### config.mk
export PLATFORM = asap7
export DESIGN_NAME = serial_adder
export DESIGN_NICKNAME = d
export VERILOG_FILES = /design/src/rtl/serial_adder_pkg.sv /design/src/rtl/serial_adder_fa.sv /design/src/rtl/serial_adder.sv
export SDC_FILE = /design/constraint.sdc
export NUM_CORES = 1
export LEC_CHECK = 0
export BUFFER_PORTS_ARGS = -buffer_cell BUFx4_ASAP7_75t_R
export CAP_MARGIN = 20
export CORE_MARGIN = 2.5
export CORE_UTILIZATION = 25
export CORNER = TC
export DETAILED_ROUTE_END_ITERATION = 16
export GPL_ROUTABILITY_DRIVEN = 0
export PLACE_DENSITY_LB_ADDON = 0.2
export SKIP_LAST_GASP = 1
export SLEW_MARGIN = 20
export SYNTH_ARGS = -nofsm -noshare
export SYNTH_HDL_FRONTEND = slang
export SYNTH_HIERARCHICAL = 1
export SYNTH_MINIMUM_KEEP_SIZE = 0
export SYNTH_SLANG_ARGS = --single-unit
### constraint.sdc
# times in ps, capacitances in fF
create_clock -name clk -period 250 [get_ports clk]
set_input_delay 50 -clock clk [delete_from_list [all_inputs] [get_ports clk]]
set_output_delay 50 -clock clk [all_outputs]
set_load 2 [all_outputs]
### src/rtl/serial_adder_pkg.sv
// rtl/serial_adder_pkg.sv - shared state encoding and default width for the bit-serial adder
package serial_adder_pkg;

  localparam int DEFAULT_WIDTH = 8;

  typedef enum logic [1:0] {
    ST_IDLE = 2'd0,
    ST_RUN  = 2'd1,
    ST_DONE = 2'd2
  } state_t;

endpackage

### src/rtl/serial_adder_fa.sv
// rtl/serial_adder_fa.sv - single-bit full adder cell used as the serial datapath
module fa (
  input  logic cin,
  input  logic ain,
  input  logic bin,
  output logic sout,
  output logic cout
);

  assign sout = ain ^ bin ^ cin;
  assign cout = (ain & bin) | (ain & cin) | (bin & cin);

endmodule

### src/rtl/serial_adder.sv
// rtl/serial_adder.sv - bit-serial WIDTH-bit adder around one FA cell with start/busy/done handshake
module serial_adder
  import serial_adder_pkg::*;
#(
  parameter int WIDTH = DEFAULT_WIDTH
) (
  input  logic             clk,
  input  logic             rst_n,
  input  logic             start,
  input  logic [WIDTH-1:0] a,
  input  logic [WIDTH-1:0] b,
  input  logic             cin,
  output logic             busy,
  output logic             done,
  output logic [WIDTH-1:0] sum,
  output logic             cout
);

  localparam int CW = $clog2(WIDTH + 1);

  state_t           state;
  state_t           state_next;
  logic [WIDTH-1:0] a_sh;
  logic [WIDTH-1:0] b_sh;
  logic [WIDTH-2:0] psum;
  logic [WIDTH-1:0] psum_next;
  logic             carry;
  logic [CW-1:0]    cnt;
  logic             fa_sout;
  logic             fa_cout;
  logic             accept;
  logic             last_bit;

  fa u_fa (
    .cin  (carry),
    .ain  (a_sh[0]),
    .bin  (b_sh[0]),
    .sout (fa_sout),
    .cout (fa_cout)
  );

  assign accept    = start && (state == ST_IDLE || state == ST_DONE);
  assign last_bit  = (cnt == CW'(WIDTH - 1));
  // Earlier bits sit in psum; the bit produced this cycle completes the word.
  assign psum_next = {fa_sout, psum};

  always_ff @(posedge clk or negedge rst_n) begin
    if (!rst_n) begin
      state <= ST_IDLE;
    end else begin
      state <= state_next;
    end
  end

  always_comb begin
    state_next = state;
    case (state)
      ST_IDLE: if (start) state_next = ST_RUN;
      ST_RUN:  if (last_bit) state_next = ST_DONE;
      ST_DONE: state_next = start ? ST_RUN : ST_IDLE;
      default: state_next = ST_IDLE;
    endcase
  end

  always_comb begin
    busy = 1'b0;
    done = 1'b0;
    case (state)
      ST_RUN:  busy = 1'b1;
      ST_DONE: done = 1'b1;
      default: ;
    endcase
  end

  always_ff @(posedge clk or negedge rst_n) begin
    if (!rst_n) begin
      a_sh  <= '0;
      b_sh  <= '0;
      psum  <= '0;
      carry <= 1'b0;
      cnt   <= '0;
      sum   <= '0;
      cout  <= 1'b0;
    end else if (accept) begin
      a_sh  <= a;
      b_sh  <= b;
      psum  <= '0;
      carry <= cin;
      cnt   <= '0;
    end else if (state == ST_RUN) begin
      a_sh  <= a_sh >> 1;
      b_sh  <= b_sh >> 1;
      psum  <= psum_next[WIDTH-1:1];
      carry <= fa_cout;
      cnt   <= cnt + CW'(1);
      if (last_bit) begin
        sum  <= psum_next;
        cout <= fa_cout;
      end
    end
  end

endmodule

==> metrics.md, run 1 <==
| Metric | Value |
|---|---|
| DR pass1 iterations | 3 |
| Critical path cell sequence | BUFx6f -> INVx2 -> AND2x4 -> BUFx6f |
| Reg2Reg Depth | 5 |
| Clk buf depth | 2 |
| I/O pin cnt | 31 |
| Initial DRC count | 22 |
| # hold bufs at CTS | 0 |
| Vias in the first global route | 1694 |
| Main synth FF type | DFFASRHQNx1 |
| Global-route wire length before repair | 867 µm |
| DRT Wirelength | between 500 and 600 µm |
| Initial core utilization | 26.06% |
| Filler instances | 530 |
| Fmax | 4.000 GHz |
| Tightest Pin Transition | 121.0 ps |
| Reg area | 14.78 µm² |
| Worst-path fanout max | 2 |
| Leakage Power | 22.76 nW |
| Clk_skew | roughly 5.0 ps |
| Async set-or-reset flop fraction in the synthesized netlist | 100.0% |
| Reg-to-reg slack, setup | between 10 and 15 ps |
| WL/cell | 1.665 µm |
| Grt total ovfl | 0 |
| Layout net count | 269 |
| Via Count | between 1500 and 2000 |
| Seq/Total Area, Yosys | 55.05% |
| Total track usage | 2.922% |
| Worst-path clk slew | 35 ps |
| VDD IR-drop max | approximately 6300 µV |
| CTS Sinks | 39 |
| Area growth from synthesis to layout | 30.89% |
| Worst reg2reg startpoint | state[1] |
| Mapped Area | approximately 27 µm² |
| Setup CP Type | register to primary output |
| Pwr dens | 27890 nW/µm² |
| Core area | 103.0 µm² |
| Final worst setup slack | 0.01170 ps |
| Post-DRT Antenna Nets | 0 |
| Final hold violations | 0 |
| Share of cells above drive strength 1 | between 30% and 40% |
| Die Ht | 15.36 µm |
| Area of the multi-input gates | 10.05 µm² |
| Wire length on M4 | 45 µm |
| HP Class | input port to asynchronous set/reset pin |
| Cells after DPL | 312 |
| Worst Path Required | 200 ps |
| Dpl hpwl | around 400 µm |
| Fin crit share | 100.0% |
| Synth Area per Inst | around 0.16 µm² |
| CP Launch Type | register |
| Cells after Synth | 169 |
| # DRC | 0 |
| Yosys reg bits | 39 |
| M3 routed WL | 240 µm |
| CP bufs+invs | 3 |
| Worst setup EP type | primary output |
| Chip width | 15.36 µm |
| CP dominant cell by count | BUFx6f |
| M2 wire length | 220 µm |
| CTS tree | built |
| Largest net degree at the start of global routing | 40 |
| Leading post-synthesis cells by cell area | DFFASRHQNx1, AO21x1, AND3x1, INVx1, AOI211x1 |
| R2r endpoint | a_sh[3] |
| Final setup violating endpoints | 0 |
| Pre-CTS WS | approximately 27 ps |
| Vias per std cell | ~5.4 |
| Final non-filler cell total | between 300 and 400 |
| CP arrival | between 150 and 200 ps |
| MaxCap Viol Count | 0 |
| Die ar. | 236.1 µm² |
| Max stage delay on crit path | around 78 ps |
| PortBufs | 30 |
| Root Buffer | BUFx2 |
| Num CTS Buffers | 5 |
| Max_slew headroom | 62.19% |
| Clock Latency Late Sink | 52 ps |
| Status | finished clean |
| Worst path top cell family by delay | flip-flops |
| ANT cells | 0 |
| H-tree Lvls | 2 |
| Final min period | 250.0 ps |
| Cell taking the most area after synthesis | DFFASRHQNx1 |
| Slew Limit Fails | 0 |
| CP max stage cell | DFFASRHQNx1 |
| RSZ-0062 raised after global routing | yes |
| Final Util | 34.12% |
| Row count | 37 |
| Number of synthesis warnings | 33 |
| Yosys top cell area share | 55.05% |
| Distinct cell type count after synthesis | 25 |
cell usage in the layout (no fill, tap or decap), types with 4 or more instances in the layout:
cell type	Yosys	routed
BUFx4	0	28
AND3x1	12	12
DFFASRHQNx1	39	39
AND2x2	6	5
BUFx3	0	11
NOR2x1	9	9
TIEHIx1	1	39
OA21x2	8	8
AOI211x1	5	5
INVx1	21	19
BUFx2	8	5
AOI21x1	5	5
AO21x1	19	18
BUFx6f	0	4
OAI22x1	6	6
NAND2x1	10	9
AO32x1	4	4
power by group:
group	switching, mW	total (mW)	internal [mW]
registers	0.0533	0.366	0.312
logic	0.247	0.508	0.261
clock network	0.0567	0.107	0.0505
worst max-delay path by stage:
stage / from / endpoint / slack [ps] / cells after the start
6_report: state[1] / done / 0.01 / 4
5_1_grt: state[1] / done / -11 / 4
4_1_cts: state[1] / done / -7 / 4
3_5_place_dp: cnt[1] / cout / 27 / 6
3_3_place_gp: cnt[1] / sum[7] / 28 / 6
2_1_floorplan: cnt[0] / sum[0] / 14 / 6
flip-flops by register name (all words and copies together) (netlist names):
signal  flops
a_sh        8
b_sh        8
sum         8
psum        7
cnt         4
state       2
carry       1
cout        1
cell usage after synthesis, types with 4 or more instances:
library cell and number:
DFFASRHQNx1 39, INVx1 21, AO21x1 19, AND3x1 12, NAND2x1 10, NOR2x1 9
BUFx2 8, OA21x2 8, AND2x2 6, OAI22x1 6, AOI211x1 5, AOI21x1 5
AO32x1 4
final cells by class:
cell class / instances / area share (%)
Tap cell: 74 / 6.139
Timing Repair Buffer: 43 / 12.53
Inverter: 25 / 3.733
Clock buffer: 7 / 2.115
Tie cell: 39 / 4.853
Multi-Input combinational cell: 95 / 28.58
Sequential cell: 39 / 42.06
through the flow:
step,hold WS [ps],power [mW],TNS [ps],area (µm²)
after floorplan,28.84,0.7519,0,28.52
after global placement,59.84,0.8660,0,33.83
after detailed placement,59.45,0.8668,0,33.83
after CTS,8.435,0.9829,-7.060,34.90
after global routing,1.604,1.028,-10.53,35.15
final,0.8980,0.9804,0,35.15
cells by family after synthesis:
| kind of cell | Yosys count | share of synthesized area, % |
|---|---|---|
| DFF | 39 | 55.05 |
| other | 1 | 0.1629 |
| and+or+nand+nor | 42 | 14.01 |
| buffers and inverters | 34 | 7.872 |
| adders and majority gates | 1 | 0.7600 |
| AOI/OAI and AO/OA | 52 | 22.15 |
metal layers:
| layer | track usage (%) | part of all wire [%] | vias to the layer above |
|---|---|---|---|
| M4 | 1.200 | 8.4 | 24 |
| M5 | 1.342 | 5.6 | 0 |
| M7 | 0 | 0 | - |
| M2 | 6.316 | 41 | 965 |
| M1 | - | - | 680 |
| M3 | 5.455 | 45 | 63 |
| M6 | 0 | 0 | 0 |
worst reg2reg max path, delay by kind of cell (launching register included):
kind	cells	stage delay, ps
buf+inv	2	55
compound gates	2	73
flops	1	78
simple gates	1	15
repair_timing:
item,4_1_cts,5_1_grt
pin swaps,1,1
gates resized for setup,6,6
endpoints found under the setup margin,2,3
setup buffers,2,1
No activity file was read; power rests on OpenSTA's default activity.
==> run 2: changes to the inputs <==
--- a/config.mk
+++ b/config.mk
@@ -7,6 +7,8 @@
 export LEC_CHECK = 0
 export BUFFER_PORTS_ARGS = -buffer_cell BUFx4_ASAP7_75t_R
 export CAP_MARGIN = 20
+export CELL_PAD_IN_SITES_DETAIL_PLACEMENT = 0
+export CELL_PAD_IN_SITES_GLOBAL_PLACEMENT = 2
 export CORE_MARGIN = 2.5
 export CORE_UTILIZATION = 25
 export CORNER = TC
==> metrics.md, run 2 (synthesis results as in run 1) <==
| Metric | Value |
|---|---|
| Clock Latency Late Sink | 53 ps (about the same) |
| Pwr dens | 27720 nW/µm² (-0.62%) |
| Design Area, Final | 34.83 µm² (-0.91%) |
| Vias per std cell | 5.533 (+2.9%) |
| Power, Total | 0.9655 mW (-1.5%) |
| RSZ-0062 raised after global routing | yes |
| Final setup violating endpoints | 1 (+1) |
| Initial DRC count | 63 (+190%) |
| Worst-path fanout max | 4 (+2) |
| WL/cell | 1.763 µm (+5.9%) |
| Area growth from synthesis to layout | 29.70% |
| Die Ht | 15.36 µm (unchanged) |
| CP arrival | 201 ps (about the same) |
| Post-DRT Antenna Nets | 0 (unchanged) |
| Tightest Pin Transition | 107.2 ps (-13.80 ps) |
| Row count | 37 (unchanged) |
| Slew Limit Fails | 0 (unchanged) |
| Fmax | 3.989 GHz (-0.28%) |
| Biggest regs | a_sh (8), b_sh (8), sum (8) |
| # hold bufs at CTS | 0 (unchanged) |
| Root Buffer | BUFx2 |
| Share of cells above drive strength 1 | 29.15% (-1.1 points) |
| Clk buf depth | 2 (unchanged) |
| Largest net degree at the start of global routing | 40 (unchanged) |
| DR pass1 iterations | 3 (unchanged) |
| Setup CP Type | register to primary output |
| Max_slew headroom | 66.50% (+4.3 points) |
| Worst Path Required | 200 ps (about the same) |
| Via Count | 1776 (+2.5%) |
| Grt total ovfl | 0 (unchanged) |
| Failing checks | negative setup slack |
| Dpl hpwl | 408.6 µm (+2.7%) |
| Layout net count | 267 (-0.74%) |
| Final hold violations | 0 (unchanged) |
| CTS Sinks | 39 (unchanged) |
| PortBufs | 30 (unchanged) |
| Core area | 103.0 µm² (unchanged) |
| Leakage Power | 22.28 nW (-2.1%) |
| Die ar. | 236.1 µm² (unchanged) |
| CTS tree | built |
| ANT cells | 0 (unchanged) |
| DRT Wirelength | 566 µm (+5.6%) |
| H-tree Lvls | 2 (unchanged) |
| Final min period | 250.7 ps (+0.6902 ps) |
| Vias in the first global route | 1637 (-3.4%) |
| I/O pin cnt | 31 (unchanged) |
| VDD IR-drop max | 5001 µV (-21%) |
| Status | complete, but fails checks |
| Hold slack | 3.354 ps (+2.456 ps) |
| Total track usage | 3.051% (+0.13 points) |
| Num CTS Buffers | 5 (unchanged) |
| Clk_skew | 4.615 ps (-0.4301 ps) |
| HP Class | input port to asynchronous set/reset pin |
| Worst setup EP type | primary output |
| Fin crit share | 100.3% (+0.28 points) |
| MaxCap Viol Count | 0 (unchanged) |
| Initial core utilization | 26.06% (unchanged) |
| Final non-filler cell total | 321 (-0.31%) |
| Most frequent cells in the layout | DFFASRHQNx1, TIEHIx1, BUFx4 |
| # DRC | 0 (unchanged) |
| Global-route wire length before repair | 890 µm (+2.7%) |
| Cells after DPL | 311 (-0.32%) |
| Worst-path clk slew | 36 ps (about the same) |
| Final worst setup slack | -0.6785 ps (-0.6902 ps) |
| CP Launch Type | register |
| Chip width | 15.36 µm (unchanged) |
| Placed cell area | 33.80 µm² (about the same) |
==> run 2: changes by cell type in the layout (fill, tap and decap cells not counted), sizes merged <==
cell / delta
BUF: -1
==> run 2: final timing paths <==
path	start	to	slack, ps	cells past startpoint
max	state[0]	busy	-0.7	4
min	rst_n	b_sh[0]	3	1
max reg2reg	state[1]	a_sh[3]	7	5
min reg2reg	psum[0]	psum[0]	58	1
max in group asynchronous	rst_n	a_sh[2]	210	1
min in group clk	a[2]	a_sh[2]	17	3
==> run 2: metrics by stage <==
step	setup slack (ps)	TNS [ps]	util, %
floorplan	13.90	0	-
global placement	29.57	0	32.80
detailed placement	24.61	0	32.80
CTS	-1.998	-1.998	33.79
global route	-11.54	-17.80	33.81
finish	-0.6785	-0.6785	33.81
==> run 2: worst max-delay path, cell delays in order (launching register included) <==
cell         delay [ps]
DFFASRHQNx1          68
INVx2                14
NAND2x1              20
INVx2                15
BUFx4                30
==> run 2: layer usage <==
layer / up-vias / share of wire [%] / global-route usage, % / wire length (µm)
M7: - / 0 / 0 / 0
M6: 0 / 0 / 0 / 0
M5: 0 / 4.2 / 0.9465 / 24
M4: 25 / 9.0 / 1.792 / 51
M3: 77 / 46 / 5.493 / 258
M2: 997 / 41 / 6.754 / 232
M1: 677 / - / - / -
==> run 2: repair_timing <==
action                                  in CTS  in global routing
setup buffers                                2                  0
endpoints found under the setup margin       2                  2
gates resized for setup                      5                  1
pin swaps                                    1                  0
==> run 2: where the power goes <==
group / switching [mW] / internal, mW
Combinational: 0.244 / 0.251
Sequential: 0.0539 / 0.312
Clock: 0.0593 / 0.0449
==> run 2: cell type report <==
cell class,instances,area (µm²)
flip-flops and latches,39,14.78
multi-input cells,95,9.973
fillers,530,68.21
inverters,25,1.312
well taps,74,2.158
clock buffers,8,0.7144
tie cells,39,1.706
repair buffers,41,4.184
